### config.mk
export PLATFORM = ihp-sg13g2
export DESIGN_NAME = monitor_regbank
export DESIGN_NICKNAME = d
export VERILOG_FILES = /design/src/rtl/monitor_regbank_pkg.sv /design/src/rtl/monitor_timeout.sv /design/src/rtl/monitor_regbank.sv
export SDC_FILE = /design/constraint.sdc
export NUM_CORES = 1
export LEC_CHECK = 0
export BUFFER_PORTS_ARGS = -buffer_cell sg13g2_buf_2
export CAP_MARGIN = 25
export CORE_AREA = 18 18 302 305
export CTS_CLUSTER_SIZE = 4
export DETAILED_ROUTE_END_ITERATION = 8
export DIE_AREA = 0 0 320 323
export PLACE_DENSITY_LB_ADDON = 0.05
export SLEW_MARGIN = 0
export SYNTH_ARGS = -nofsm -noshare
export SYNTH_HDL_FRONTEND = slang
export SYNTH_SLANG_ARGS = --single-unit
export TNS_END_PERCENT = 5
### constraint.sdc
create_clock -name clk50 -period 2 [get_ports clk50]
set_input_delay 0.1 -clock clk50 [delete_from_list [all_inputs] [get_ports clk50]]
set_output_delay 0.1 -clock clk50 [all_outputs]
set_load 0.03 [all_outputs]
### src/rtl/monitor_regbank_pkg.sv
// Shared types for the byte-stream register monitor: FSM states, reply status codes, id decoding.
// Pure declarations; no timing or backpressure of its own.
package monitor_regbank_pkg;

    typedef enum logic [2:0] {
        IDLE,
        LEN,
        WDATA,
        COMMIT,
        STATUS,
        RDATA
    } state_e;

    localparam logic [7:0] ST_OK      = 8'h00;
    localparam logic [7:0] ST_BAD_ID  = 8'h01;
    localparam logic [7:0] ST_BAD_LEN = 8'h02;

    // Bit of the command byte that selects a write.
    localparam int RW_BIT = 7;

    // Read-only inputs occupy the top of the 7-bit id space.
    function automatic logic is_ro_id(input logic [6:0] id, input int n_ro);
        return (int'(id) >= (128 - n_ro));
    endfunction

endpackage

### src/rtl/monitor_timeout.sv
// Inter-byte watchdog: down-counter reloaded on restart, counting while enabled; expired when it hits zero.
// Expiry is seen TIMEOUT_CYC-1 enabled cycles after the last restart; no backpressure.
module monitor_timeout #(
    parameter int TIMEOUT_CYC = 50000
) (
    input  logic clk_i,
    input  logic rst_ni,
    input  logic restart_i,
    input  logic enable_i,
    output logic expired_o
);

    localparam int CW = $clog2(TIMEOUT_CYC);
    localparam logic [CW-1:0] LOAD = CW'(TIMEOUT_CYC - 2);

    logic [CW-1:0] cnt_q;
    logic [CW-1:0] cnt_d;

    always_comb begin
        cnt_d = cnt_q;
        if (restart_i) begin
            cnt_d = LOAD;
        end else if (enable_i && (cnt_q != '0)) begin
            cnt_d = cnt_q - CW'(1);
        end
    end

    always_ff @(posedge clk_i or negedge rst_ni) begin
        if (!rst_ni) begin
            cnt_q <= '0;
        end else begin
            cnt_q <= cnt_d;
        end
    end

    assign expired_o = (cnt_q == '0);

endmodule

### src/rtl/monitor_regbank.sv
// Byte-stream command engine over a bank of RW registers and RO inputs; one status byte per command, read data follows.
// Write commits one cycle after the last byte, status the cycle after; tx bytes held until tx_ready, one idle cycle between bytes.
module monitor_regbank
    import monitor_regbank_pkg::*;
#(
    parameter int N_RW        = 5,
    parameter int N_RO        = 4,
    parameter int REG_BYTES   = 4,
    parameter logic [N_RW*8*REG_BYTES-1:0] RW_RESET = '0,
    parameter int TIMEOUT_CYC = 50000
) (
    input  logic                          clk50,
    input  logic                          reset_n,
    input  logic                          rx_valid,
    input  logic [7:0]                    rx_data,
    input  logic                          rx_error,
    output logic                          tx_valid,
    output logic [7:0]                    tx_data,
    input  logic                          tx_ready,
    output logic [N_RW*8*REG_BYTES-1:0]   rw_regs,
    output logic [N_RW-1:0]               rw_wstb,
    input  logic [N_RO*8*REG_BYTES-1:0]   ro_regs,
    output logic                          busy,
    output logic [7:0]                    err_count
);

    localparam int REG_BITS = 8 * REG_BYTES;

    state_e                     state_q;
    logic                       cmd_rw_q;
    logic [6:0]                 cmd_id_q;
    logic [7:0]                 len_q;
    logic [7:0]                 idx_q;
    logic [7:0]                 status_q;
    logic [REG_BITS-1:0]        buf_q;
    logic [N_RW*REG_BITS-1:0]   rw_q;
    logic [N_RW-1:0]            wstb_q;
    logic                       tx_valid_q;
    logic [7:0]                 tx_data_q;
    logic [7:0]                 err_q;

    logic                       in_rx_phase;
    logic                       in_tx_phase;
    logic                       tmo_restart;
    logic                       tmo_expired;
    logic                       err_inc;
    logic                       id_in_rw;
    logic                       id_in_ro;
    logic                       bad_len;
    logic                       bad_id;
    logic [7:0]                 status_eval;
    logic                       last_wbyte;
    logic [REG_BITS-1:0]        rd_word;
    logic [REG_BITS-1:0]        buf_merged;
    logic [REG_BITS-1:0]        wr_word;

    assign in_rx_phase = (state_q == LEN) || (state_q == WDATA);
    assign in_tx_phase = (state_q == COMMIT) || (state_q == STATUS) || (state_q == RDATA);

    // Status is judged on the len byte as it arrives, so the reply can be queued on that same edge.
    assign id_in_rw    = int'(cmd_id_q) < N_RW;
    assign id_in_ro    = is_ro_id(cmd_id_q, N_RO);
    assign bad_len     = (rx_data == 8'd0) || (int'(rx_data) > REG_BYTES);
    assign bad_id      = cmd_rw_q ? !id_in_rw : !(id_in_rw || id_in_ro);
    assign status_eval = bad_len ? ST_BAD_LEN : (bad_id ? ST_BAD_ID : ST_OK);
    assign last_wbyte  = (idx_q == (len_q - 8'd1));

    assign tmo_restart = rx_valid && ((state_q == IDLE) || in_rx_phase);

    assign err_inc = ((state_q == IDLE) && rx_error)
                  || (in_rx_phase && (rx_error || (!rx_valid && tmo_expired)))
                  || (in_tx_phase && rx_valid);

    always_comb begin
        rd_word = '0;
        for (int k = 0; k < N_RW; k++) begin
            if (int'(cmd_id_q) == k) begin
                rd_word = rw_q[k*REG_BITS +: REG_BITS];
            end
        end
        for (int j = 0; j < N_RO; j++) begin
            if (int'(cmd_id_q) == (128 - N_RO + j)) begin
                rd_word = ro_regs[j*REG_BITS +: REG_BITS];
            end
        end
    end

    // Bytes at or above len keep the register's current contents.
    always_comb begin
        buf_merged = buf_q;
        wr_word    = rd_word;
        for (int b = 0; b < REG_BYTES; b++) begin
            if (int'(idx_q) == b) begin
                buf_merged[b*8 +: 8] = rx_data;
            end
            if (b < int'(len_q)) begin
                wr_word[b*8 +: 8] = buf_merged[b*8 +: 8];
            end
        end
    end

    monitor_timeout #(
        .TIMEOUT_CYC (TIMEOUT_CYC)
    ) u_timeout (
        .clk_i     (clk50),
        .rst_ni    (reset_n),
        .restart_i (tmo_restart),
        .enable_i  (in_rx_phase),
        .expired_o (tmo_expired)
    );

    always_ff @(posedge clk50 or negedge reset_n) begin
        if (!reset_n) begin
            state_q    <= IDLE;
            cmd_rw_q   <= 1'b0;
            cmd_id_q   <= '0;
            len_q      <= '0;
            idx_q      <= '0;
            status_q   <= ST_OK;
            buf_q      <= '0;
            rw_q       <= RW_RESET;
            wstb_q     <= '0;
            tx_valid_q <= 1'b0;
            tx_data_q  <= '0;
            err_q      <= '0;
        end else begin
            wstb_q <= '0;
            if (err_inc && (err_q != 8'hFF)) begin
                err_q <= err_q + 8'd1;
            end

            case (state_q)
                IDLE: begin
                    if (rx_valid && !rx_error) begin
                        cmd_rw_q <= rx_data[RW_BIT];
                        cmd_id_q <= rx_data[6:0];
                        state_q  <= LEN;
                    end
                end

                LEN: begin
                    if (rx_error) begin
                        state_q <= IDLE;
                    end else if (rx_valid) begin
                        len_q    <= rx_data;
                        status_q <= status_eval;
                        idx_q    <= '0;
                        if (cmd_rw_q && !bad_len) begin
                            state_q <= WDATA;
                        end else begin
                            // Read snapshot taken here so all reply bytes come from one instant.
                            buf_q      <= rd_word;
                            state_q    <= STATUS;
                            tx_valid_q <= 1'b1;
                            tx_data_q  <= status_eval;
                        end
                    end else if (tmo_expired) begin
                        state_q <= IDLE;
                    end
                end

                WDATA: begin
                    if (rx_error) begin
                        state_q <= IDLE;
                    end else if (rx_valid) begin
                        buf_q <= buf_merged;
                        if (last_wbyte) begin
                            state_q <= COMMIT;
                            if (status_q == ST_OK) begin
                                for (int k = 0; k < N_RW; k++) begin
                                    if (int'(cmd_id_q) == k) begin
                                        rw_q[k*REG_BITS +: REG_BITS] <= wr_word;
                                        wstb_q[k]                    <= 1'b1;
                                    end
                                end
                            end
                        end else begin
                            idx_q <= idx_q + 8'd1;
                        end
                    end else if (tmo_expired) begin
                        state_q <= IDLE;
                    end
                end

                COMMIT: begin
                    state_q    <= STATUS;
                    tx_valid_q <= 1'b1;
                    tx_data_q  <= status_q;
                end

                STATUS: begin
                    if (tx_ready) begin
                        tx_valid_q <= 1'b0;
                        idx_q      <= '0;
                        if (!cmd_rw_q && (status_q == ST_OK)) begin
                            state_q <= RDATA;
                        end else begin
                            state_q <= IDLE;
                        end
                    end
                end

                RDATA: begin
                    if (!tx_valid_q) begin
                        tx_valid_q <= 1'b1;
                        tx_data_q  <= buf_q[7:0];
                        buf_q      <= buf_q >> 8;
                    end else if (tx_ready) begin
                        tx_valid_q <= 1'b0;
                        if (last_wbyte) begin
                            state_q <= IDLE;
                        end else begin
                            idx_q <= idx_q + 8'd1;
                        end
                    end
                end

                default: state_q <= IDLE;
            endcase
        end
    end

    assign rw_regs   = rw_q;
    assign rw_wstb   = wstb_q;
    assign tx_valid  = tx_valid_q;
    assign tx_data   = tx_data_q;
    assign err_count = err_q;
    assign busy      = (state_q != IDLE);

endmodule

==> results of run 1 <==
## path summary, 6_finish.rpt
path | endpoint | slack [ps] | startpoint
max | rw_regs[91]$_DFFE_PN0P_ | 110 | cmd_id_q[6]$_DFFE_PN0P_
min | tx_valid$_DFFE_PN0P_ | 60 | tx_ready
max reg2reg | rw_regs[91]$_DFFE_PN0P_ | 110 | cmd_id_q[6]$_DFFE_PN0P_
min reg2reg | err_count[3]$_DFFE_PN0P_ | 290 | err_count[3]$_DFFE_PN0P_
max in group asynchronous | rw_regs[156]$_DFFE_PN0P_ | 1190 | reset_n
min in group asynchronous | rw_regs[17]$_DFFE_PN0P_ | 250 | reset_n
## registers in the layout (all words and copies together) (netlist names)
register         flops
u_timeout.cnt_q     16
tx_valid             1
len_q                8
tx_data              8
cmd_rw_q             1
buf_q               32
state_q              3
cmd_id_q             7
status_q             2
idx_q                8
err_count            8
rw_wstb              5
rw_regs            160
## cells in the mapped netlist
cell type,number,area (sq um)
or4_1,4,58.1
nand2b_1,25,227
or3_1,9,114
xor2_1,9,131
nand2_1,71,515
a21oi_2,10,145
a221oi_1,28,406
o21ai_1,74,671
xnor2_1,11,160
a21o_1,23,292
inv_2,1,7.26
nand3b_1,9,114
a22oi_1,72,781
and4_1,11,160
nor2b_2,1,12.7
mux4_1,8,305
nor2b_1,25,227
a21oi_1,69,626
mux2_1,285,5170
nor2_2,3,32.7
buf_8,9,212
nor2_1,70,508
nand4_1,52,566
buf_2,64,581
buf_1,84,610
dfrbpq_1,259,12700
inv_1,35,191
and3_1,5,63.5
or2_1,4,36.3
nor4_2,3,65.3
and2_1,31,281
buf_4,23,334
nand3_1,76,689
nor3_1,32,290
buf_16,12,544
nor3_2,2,32.7
nor4_1,16,174
## per-layer routing
layer,part of all wire (%),wire [um]
Metal5,0.0033,3
Metal4,2.4,2190
Metal3,48,43700
Metal2,49,44800
## power groups by stage
stage	combinational, W	clock, W	sequential, W
after floorplan	0.00331	0	0.00800
after global placement	0.00510	0	0.00810
after global routing	0.00557	0.00972	0.00811
final	0.00517	0.00943	0.00806
after detailed placement	0.00510	0	0.00811
after CTS	0.00513	0.00946	0.00806
## critical path, cell delays in order (launching register included)
cell      delay [ps]
dfrbpq_1         210
nor4_1           350
buf_2            280
buf_4            180
buf_1            110
nand4_1          120
a21o_1           140
nand4_1           70
mux2_1           190
mux2_1           130
## logic make-up (layout without fill, tap and decap cells)
group | after synthesis | after routing | share of synthesized area [%]
and+or+nand+nor | 449 | 449 | 14.9
muxes | 293 | 293 | 19.5
buffers and inverters | 228 | 748 | 8.84
DFF | 259 | 259 | 45.3
AOI/OAI and AO/OA | 276 | 276 | 10.4
xor gates and xnor gates | 20 | 20 | 1.04
## timing repair
item / 4_1_cts / 5_1_grt
setup endpoints to repair: 1 / 31
gates resized for setup: 1 / 4
setup buffers: 0 / 1
endpoints found under the hold margin: 1 / 0
hold buffers: 1 / 0
pin swaps: 0 / 1
## area by class of cell
class / instances / area [sq um] / share of cell area [%]
repair buffers: 614 / 5480 / 15.4
clock inverters: 1 / 5.44 / 0.0153
clock buffers: 97 / 4400 / 12.3
flip-flops and latches: 259 / 12700 / 35.6
multi-input cells: 1038 / 12900 / 36.1
inverters: 36 / 198 / 0.555
## metrics by stage
stage                     instances  total power [W]  setup slack [ps]  hold WS [ps]
final                          2045           0.0227               107          55.2
after detailed placement       1945           0.0132              9.53           286
after CTS                      2044           0.0227              80.9          11.4
after global routing           2045           0.0234              17.8          32.2
after global placement         1945           0.0132              51.8           281
after floorplan                1525           0.0113               450           197
==> out/metrics.cfg, run 1 <==
[sta]
drv_fanout = 1
maxSlewViolCount = 0
relSlewSlack_pct = 81.8
tightestPinTransition_ps = 455
skew_ps = 8.33
hold_violations = 0
rsz0062_at_grt = false
fmax_mhz = 528
tns_ps = 0
finalCritPeriodShare_pct = 94.7
setup_violations = 0
post-route-min-period_ps = 1890

[floorplan]
rows = 75
n_tap_cell = 0
core_sq_um = 80400
io_pins = 324
start_util_pct = 34.8
die_w_um = 320
die_h_um = 323
die_area_sq_um = 103000

[pwr]
peakVddDrop_mv = 18.1
p_int_w = 0.0167
pwr-share-seq_pct = 35.6
clkPwrFrac_pct = 41.6
swShare_pct = 26.1
power_leakage_nw = 3060
pwr-share-comb_pct = 22.8
power_density_nw_per_um2 = 636
power_switching_w = 0.00592

[worst_setup_path]
r2r_cells = 9
required_ps = 2200
critPathKind = reg -> reg
cp-end-kind = register
arrival_ps = 2100
cp_max_fo = 8
cp-start-kind = register

[detailed_routing]
drt-pass1-iter-count = 5
drtIter0Drc = 762
wire_per_inst_um = 44.3
via_count = 13800
drc = 0
via_per_inst = 6.73
wl_um = 90700
drtAntennaViolNets = 0

[yosys]
syn-num-nets = 1666
yosysUniqueCellTypes = 37
ys_warn_count = 1
ys_ff_latch = 259
synth_area_per_cell_sq_um = 18.4
synth_cells = 1525
netlist_area_sq_um = 28000
ys_seq_area_share_pct = 45.3

[global_routing]
grt-ovfl-total = 0
grt_pass1_vias = 14700
metal2_usage_pct = 26.1
grt_max_degree = 17
gr-usage-all-layers_pct = 11.3
busiest_layer = Metal2
antenna_found_initial = 0
use_metal3_pct = 19.7
metal4_usage_pct = 0.175
grt_first_pass_wirelength_um = 128000

[cts]
clockRootBuffer = buf_16
cts_sinks = 259
cts-htree-levels = 4
cts_buffers = 82
cts_tree = done
clockBufferDepth = 3
cts.clk_slew.worst_paths_ps = 20
clk_latency_ps = 320

[layout]
final_area_sq_um = 35600
syn2layout_area_growth_pct = 27.2
nFillCells = 4825
final_common_cell = buf_2
diodes = 0
layout_common_cells = buf_2, mux2_1, dfrbpq_1
nNetsFinal = 2172
drive_gt1_share_pct = 25.6
final_util_pct = 44.3

[placement]
placed_area_sq_um = 31200
portBuffers = 323
hpwlAfterDp_um = 73400
globalplace.congestion = 0.601

[outcome]
status = finished with violations
violations = max-fanout violations

[job]
cap_violations = 0

[worst_hold_path]
hp-class = in -> reg
whs_path_depth = 4

Note: power is estimated with default switching activity, not from simulation.
==> inputs of run 2 (changes only) <==
==> constraint.sdc (replaced) <==
create_clock -name clk50 -period 1.8 [get_ports clk50]
set_input_delay 0.18 -clock clk50 [delete_from_list [all_inputs] [get_ports clk50]]
set_output_delay 0.18 -clock clk50 [all_outputs]
set_load 0.03 [all_outputs]
==> run 2 against run 1 <==
Compared with the run above:
- maximum frequency is 7.4% higher
- core utilization up 1.5 points
- the run still ends with max-fanout violations unresolved
- setup slack got worse by 69 ps
- clock power grew 11%
- via count rose by 2.4%
==> out/metrics.cfg, run 2 (same netlist as run 1, synthesis figures left out) <==
[detailed_routing]
drtAntennaViolNets = 0  ; unchanged
via_count = 14100  ; was 13.8k
drc = 0  ; unchanged
via_per_inst = 6.66  ; was 6.73
drt-pass1-iter-count = 5  ; unchanged
drtIter0Drc = 801  ; was 762
wire_per_inst_um = 43.6  ; was 44.3 um
wl_um = 92200  ; was 90700 um

[worst_setup_path]
arrival_ps = 1960  ; was 2100 ps
cp_max_fo = 7  ; was 8
critPathKind = reg -> reg  ; unchanged
r2r_cells = 8  ; was 9
cp-end-kind = register  ; unchanged
required_ps = 2000  ; was 2200 ps
cp-start-kind = register  ; unchanged

[cts]
clockRootBuffer = buf_16  ; unchanged
clockBufferDepth = 3  ; unchanged
cts_buffers = 82  ; unchanged
cts_hold_buf = 0  ; was 1
cts-htree-levels = 4  ; unchanged
cts_tree = done  ; unchanged
cts_sinks = 259  ; unchanged
clk_latency_ps = 320  ; about the same
cts.clk_slew.worst_paths_ps = 20  ; about the same

[sta]
post-route-min-period_ps = 1760  ; was 1890 ps
drv_fanout = 1  ; unchanged
hold_violations = 0  ; unchanged
setup_violations = 0  ; unchanged
tightestPinTransition_ps = 376  ; was 455 ps
fmax_mhz = 567  ; was 528 MHz
maxSlewViolCount = 0  ; unchanged
skew_ps = 8.60  ; was 8.33 ps
relSlewSlack_pct = 85.0  ; was 81.8%
finalCritPeriodShare_pct = 97.9  ; was 94.7%
rsz0062_at_grt = true  ; was false
hold_ws_ps = 147  ; was 55.2 ps

[floorplan]
n_tap_cell = 0  ; unchanged
core_sq_um = 80400  ; unchanged
io_pins = 324  ; unchanged
start_util_pct = 34.8  ; unchanged
die_area_sq_um = 103000  ; unchanged
die_h_um = 323  ; unchanged
rows = 75  ; unchanged
die_w_um = 320  ; unchanged

[job]
cap_violations = 0  ; unchanged

[pwr]
peakVddDrop_mv = 10.0  ; was 18.1 mV
power_density_nw_per_um2 = 699  ; was 636 nW/um^2
power.total_w = 0.0258  ; was 0.0227 W
power_leakage_nw = 3000  ; was 3060 nW

[layout]
nNetsFinal = 2242  ; was 2172
largest_register_ff_count = 160  ; unchanged
layout_common_cells = buf_2, mux2_1, dfrbpq_1  ; unchanged
syn2layout_area_growth_pct = 31.6  ; was 27.2%
drive_gt1_share_pct = 27.8  ; was 25.6%
final_area_sq_um = 36900  ; was 35600 sq um
instances_no_fill = 2115  ; was 2045
diodes = 0  ; unchanged
nFillCells = 4801  ; was 4825
final_common_cell = buf_2  ; unchanged

[global_routing]
grt_max_degree = 17  ; unchanged
grt_first_pass_wirelength_um = 130000  ; was 128000 um
antenna_found_initial = 0  ; unchanged
grt-ovfl-total = 0  ; unchanged
grt_pass1_vias = 15100  ; was 14.7k
gr-usage-all-layers_pct = 11.5  ; was 11.3%

[worst_hold_path]
whs_path_depth = 4  ; unchanged
hp-class = in -> reg  ; unchanged

[placement]
place_inst = 1998  ; was 1945
placed_area_sq_um = 32200  ; was 31200 sq um
globalplace.congestion = 0.598  ; was 0.601
hpwlAfterDp_um = 75100  ; was 73400 um
portBuffers = 323  ; unchanged

[outcome]
status = finished with violations  ; unchanged
violations = max-fanout violations  ; unchanged

## run 2: changes by cell type in the layout (fill, tap and decap cells not counted), sizes merged
| cell | delta |
|---|---|
| dlygate4sd3 | -1 |
| buf | +71 |
## run 2: final timing paths
check,start,slack [ps],end
worst min register to register,err_count[3]$_DFFE_PN0P_,290,err_count[3]$_DFFE_PN0P_
worst max-delay path,cmd_id_q[4]$_DFFE_PN0P_,40,rw_regs[40]$_DFFE_PN0P_
worst min-delay path,tx_ready,150,tx_valid$_DFFE_PN0P_
min in group asynchronous,reset_n,330,rw_regs[72]$_DFFE_PN0P_
worst max register to register,cmd_id_q[4]$_DFFE_PN0P_,40,rw_regs[40]$_DFFE_PN0P_
max in group asynchronous,reset_n,930,rw_regs[140]$_DFFE_PN0P_
## run 2: area by class of cell
class | count | area (sq um) | area share [%]
clock buffers | 97 | 4400 | 11.9
clock inverters | 1 | 5.44 | 0.0148
inverters | 36 | 198 | 0.536
multi-input cells | 1038 | 12900 | 35.0
flip-flops and latches | 259 | 12700 | 34.4
repair buffers | 684 | 6680 | 18.1
## run 2: routing by layer
metal | global-route usage, % | part of all wire, % | wire, um | vias to the layer above
Metal1 | - | - | - | 6881
Metal2 | 26.4 | 49 | 45300 | 6901
Metal3 | 20.1 | 48 | 44400 | 298
Metal4 | 0.292 | 2.6 | 2420 | 2
Metal5 | 0 | 0.033 | 30 | -
## run 2: power breakdown
part | switching (W) | internal, W | total (W)
combinational | 0.00366 | 0.00268 | 0.00634
clock | 0.00270 | 0.00779 | 0.0105
sequential | 0.000375 | 0.00857 | 0.00895
## run 2: what timing repair did
action                                 in CTS  in global routing
pin swaps                                   0                  9
resized for setup                           2                 26
endpoints found under the hold margin       0                  0
setup buffers                               0                 19
setup endpoints to repair                   6                171
## run 2: metrics by stage
step | setup TNS, ps | utilization, % | worst slack [ps]
final | 0 | 45.9 | 37.9
after global routing | -252 | 45.9 | -31.7
after CTS | 0 | 45.5 | 8.49
after detailed placement | -46.1 | 40.0 | -36.3
after global placement | 0 | 40.0 | 1.70
after floorplan | 0 | - | 250
## run 2: worst max-delay path: stages, from the launching register on
cell and delay (ps):
dfrbpq_1 200, or4_1 300, buf_4 140, nor3_1 240, buf_1 170, a22oi_1 110, and4_1 150, a21oi_2 180
mux2_1 140
==> inputs of run 3 (changes only) <==
Settings changed: CORE_AREA 18 18 302 305 to 18 18 254 257, CTS_CLUSTER_DIAMETER from default to 120, DIE_AREA 0 0 320 323 to 0 0 272 275.
==> run 3 against run 2 <==
Compared with the run above:
- core utilization rose by 20 points
- maximum frequency rose by 2.0%
- die area decreased by 28%
- the flow still finishes with violations (max-fanout violations)
- critical path depth increased by 2
- setup slack improved by 35 ps
- clock skew down 2.1 ps
==> out/metrics.cfg, run 3 (same netlist as run 1, synthesis figures left out) <==
[pwr]
peakVddDrop_mv = 49.2  ; was 10.0 mV
power.total_w = 0.0251  ; was 0.0258 W
power_density_nw_per_um2 = 696  ; was 699 nW/um^2
clkPwrFrac_pct = 41.3  ; was 40.7%
pwr-share-seq_pct = 35.6  ; was 34.7%
swShare_pct = 25.5  ; was 26.1%
power_switching_w = 0.00641  ; was 0.00674 W
power_leakage_nw = 1510  ; was 3000 nW
pwr-share-comb_pct = 23.1  ; was 24.6%
p_int_w = 0.0187  ; was 0.0190 W

[sta]
post-route-min-period_ps = 1730  ; was 1760 ps
tightestPinTransition_ps = 389  ; was 376 ps
maxSlewViolCount = 0  ; unchanged
skew_ps = 6.53  ; was 8.60 ps
rsz0062_at_grt = true  ; unchanged
setup_slack_ps = 73.0  ; was 37.9 ps
hold_ws_ps = 40.5  ; was 147 ps
tns_ps = 0  ; unchanged
setup_violations = 0  ; unchanged
fmax_mhz = 579  ; was 567 MHz
finalCritPeriodShare_pct = 95.9  ; was 97.9%
hold_violations = 0  ; unchanged
relSlewSlack_pct = 84.5  ; was 85.0%
drv_fanout = 1  ; unchanged

[outcome]
status = finished with violations  ; unchanged
violations = max-fanout violations  ; unchanged

[layout]
syn2layout_area_growth_pct = 28.9  ; was 31.6%
layout_common_cells = buf_2, mux2_1, dfrbpq_1  ; unchanged
nNetsFinal = 2188  ; was 2242
nFillCells = 2652  ; was 4801
drive_gt1_share_pct = 27.2  ; was 27.8%
largest_register_ff_count = 160  ; unchanged
diodes = 0  ; unchanged
final_util_pct = 65.4  ; was 45.9%
final_common_cell = buf_2  ; unchanged

[detailed_routing]
via_count = 14000  ; was 14.1k
drc = 0  ; unchanged
drtIter0Drc = 1134  ; was 801
drt-pass1-iter-count = 5  ; unchanged
via_per_inst = 6.78  ; was 6.66
wire_per_inst_um = 39.6  ; was 43.6 um
wl_um = 81700  ; was 92200 um
drtAntennaViolNets = 0  ; unchanged

[global_routing]
antenna_found_initial = 0  ; unchanged
grt-ovfl-total = 0  ; unchanged
grt_pass1_vias = 14500  ; was 15.1k
use_metal3_pct = 24.1  ; was 20.1%
busiest_layer = Metal2  ; unchanged
gr-usage-all-layers_pct = 14.0  ; was 11.5%
grt_first_pass_wirelength_um = 118000  ; was 130000 um
grt_max_degree = 17  ; unchanged
metal2_usage_pct = 32.1  ; was 26.4%
metal4_usage_pct = 0.361  ; was 0.292%

[worst_setup_path]
critPathKind = reg -> reg  ; unchanged
cp_max_fo = 8  ; was 7
cp-end-kind = register  ; unchanged
r2r_start = len_q[0]$_DFFE_PN0P_  ; was cmd_id_q[4]$_DFFE_PN0P_
required_ps = 2070  ; was 2000 ps
startpoint = len_q[0]$_DFFE_PN0P_  ; was cmd_id_q[4]$_DFFE_PN0P_
slowest_delay_ps = 230  ; was 300 ps
crit_chain = nor4_2, buf_2, and3_1, a22oi_1, nor4_2, buf_8, nand3_1, buf_4, buf_4, mux2_1  ; was or4_1, buf_4, nor3_1, buf_1, a22oi_1, and4_1, a21oi_2, mux2_1
arrival_ps = 2000  ; was 1960 ps
cp-start-kind = register  ; unchanged
cp_slowest_cell = nor4_2  ; was or4_1

[cts]
cts_buffers = 82  ; unchanged
cts_tree = done  ; unchanged
cts_sinks = 259  ; unchanged
cts-htree-levels = 4  ; unchanged
cts.clk_slew.worst_paths_ps = 20  ; about the same
clockRootBuffer = buf_8  ; was buf_16
clk_latency_ps = 390  ; was 320 ps
clockBufferDepth = 3  ; unchanged

[floorplan]
n_tap_cell = 0  ; unchanged
core_sq_um = 55200  ; was 80400 sq um
rows = 62  ; was 75
start_util_pct = 50.7  ; was 34.8%
die_h_um = 275  ; was 323 um
io_pins = 324  ; unchanged
die_area_sq_um = 74800  ; was 103000 sq um
die_w_um = 272  ; was 320 um

[placement]
portBuffers = 323  ; unchanged
dp_slack_ps = -29.2  ; was -36.3 ps
globalplace.congestion = 0.607  ; was 0.598
hpwlAfterDp_um = 65300  ; was 75100 um

[worst_hold_path]
hp-class = in -> async  ; was in -> reg

[job]
cap_violations = 0  ; unchanged

run 3: cell count changes in the layout (fill, tap and decap cells not counted), sizes merged:
cell / before / now
buf: 781 / 725
dlygate4sd3: 0 / 2
run 3: path summary, 6_finish.rpt:
check                                           endpoint  slack, ps  cells after the start
worst max-delay path            rw_regs[134]$_DFFE_PN0P_         70                     10
min in group clk50                  tx_valid$_DFFE_PN0P_         70                      4
max in group asynchronous        rw_regs[54]$_DFFE_PN0P_       1090                      4
worst min-delay path             rw_regs[97]$_DFFE_PN0P_         40                      1
worst max register to register  rw_regs[134]$_DFFE_PN0P_         70                     10
worst min register to register  err_count[3]$_DFFE_PN0P_        290                      1
run 3: worst max-delay path, delay by kind of cell, from the launching register on:
family                 cells  cell delay [ps]
flip-flops                 1              180
AO/OA/AOI/OAI              1               90
buffers and inverters      4              560
AND/OR/NAND/NOR            4              620
multiplexers               1              140
run 3: cell type report:
type	count	area [sq um]	area share [%]
repair buffers	630	5970	16.5
flip-flops and latches	259	12700	35.1
clock buffers	97	4380	12.1
clock inverters	1	5.44	0.0151
inverters	36	198	0.548
multi-input cells	1038	12900	35.7
run 3: repair_timing:
action	4_1_cts	5_1_grt
hold buffers	2	0
hold endpoints to repair	2	0
pin swaps	2	5
setup buffers	3	3
gates resized for setup	1	11
cloned	0	0
endpoints found under the setup margin	86	90
run 3: stage by stage:
step,instances,cell area (sq um)
finish,2061,36100
global route,2061,36100
CTS,2058,36000
detailed placement,1955,31600
global placement,1955,31600
floorplan,1525,28000
run 3: power by group through the flow:
stage               clock network, W  logic [W]  registers (W)
floorplan                          0    0.00368        0.00889
global placement                   0    0.00560        0.00897
detailed placement                 0    0.00563        0.00900
CTS                           0.0104    0.00568        0.00894
global route                  0.0107    0.00618        0.00900
finish                        0.0104    0.00580        0.00895
run 3: metal layers:
layer | vias up | wire length [um]
Metal5 | - | 65
Metal4 | 17 | 3420
Metal3 | 469 | 39200
Metal1 | 6759 | -
Metal2 | 6730 | 39100
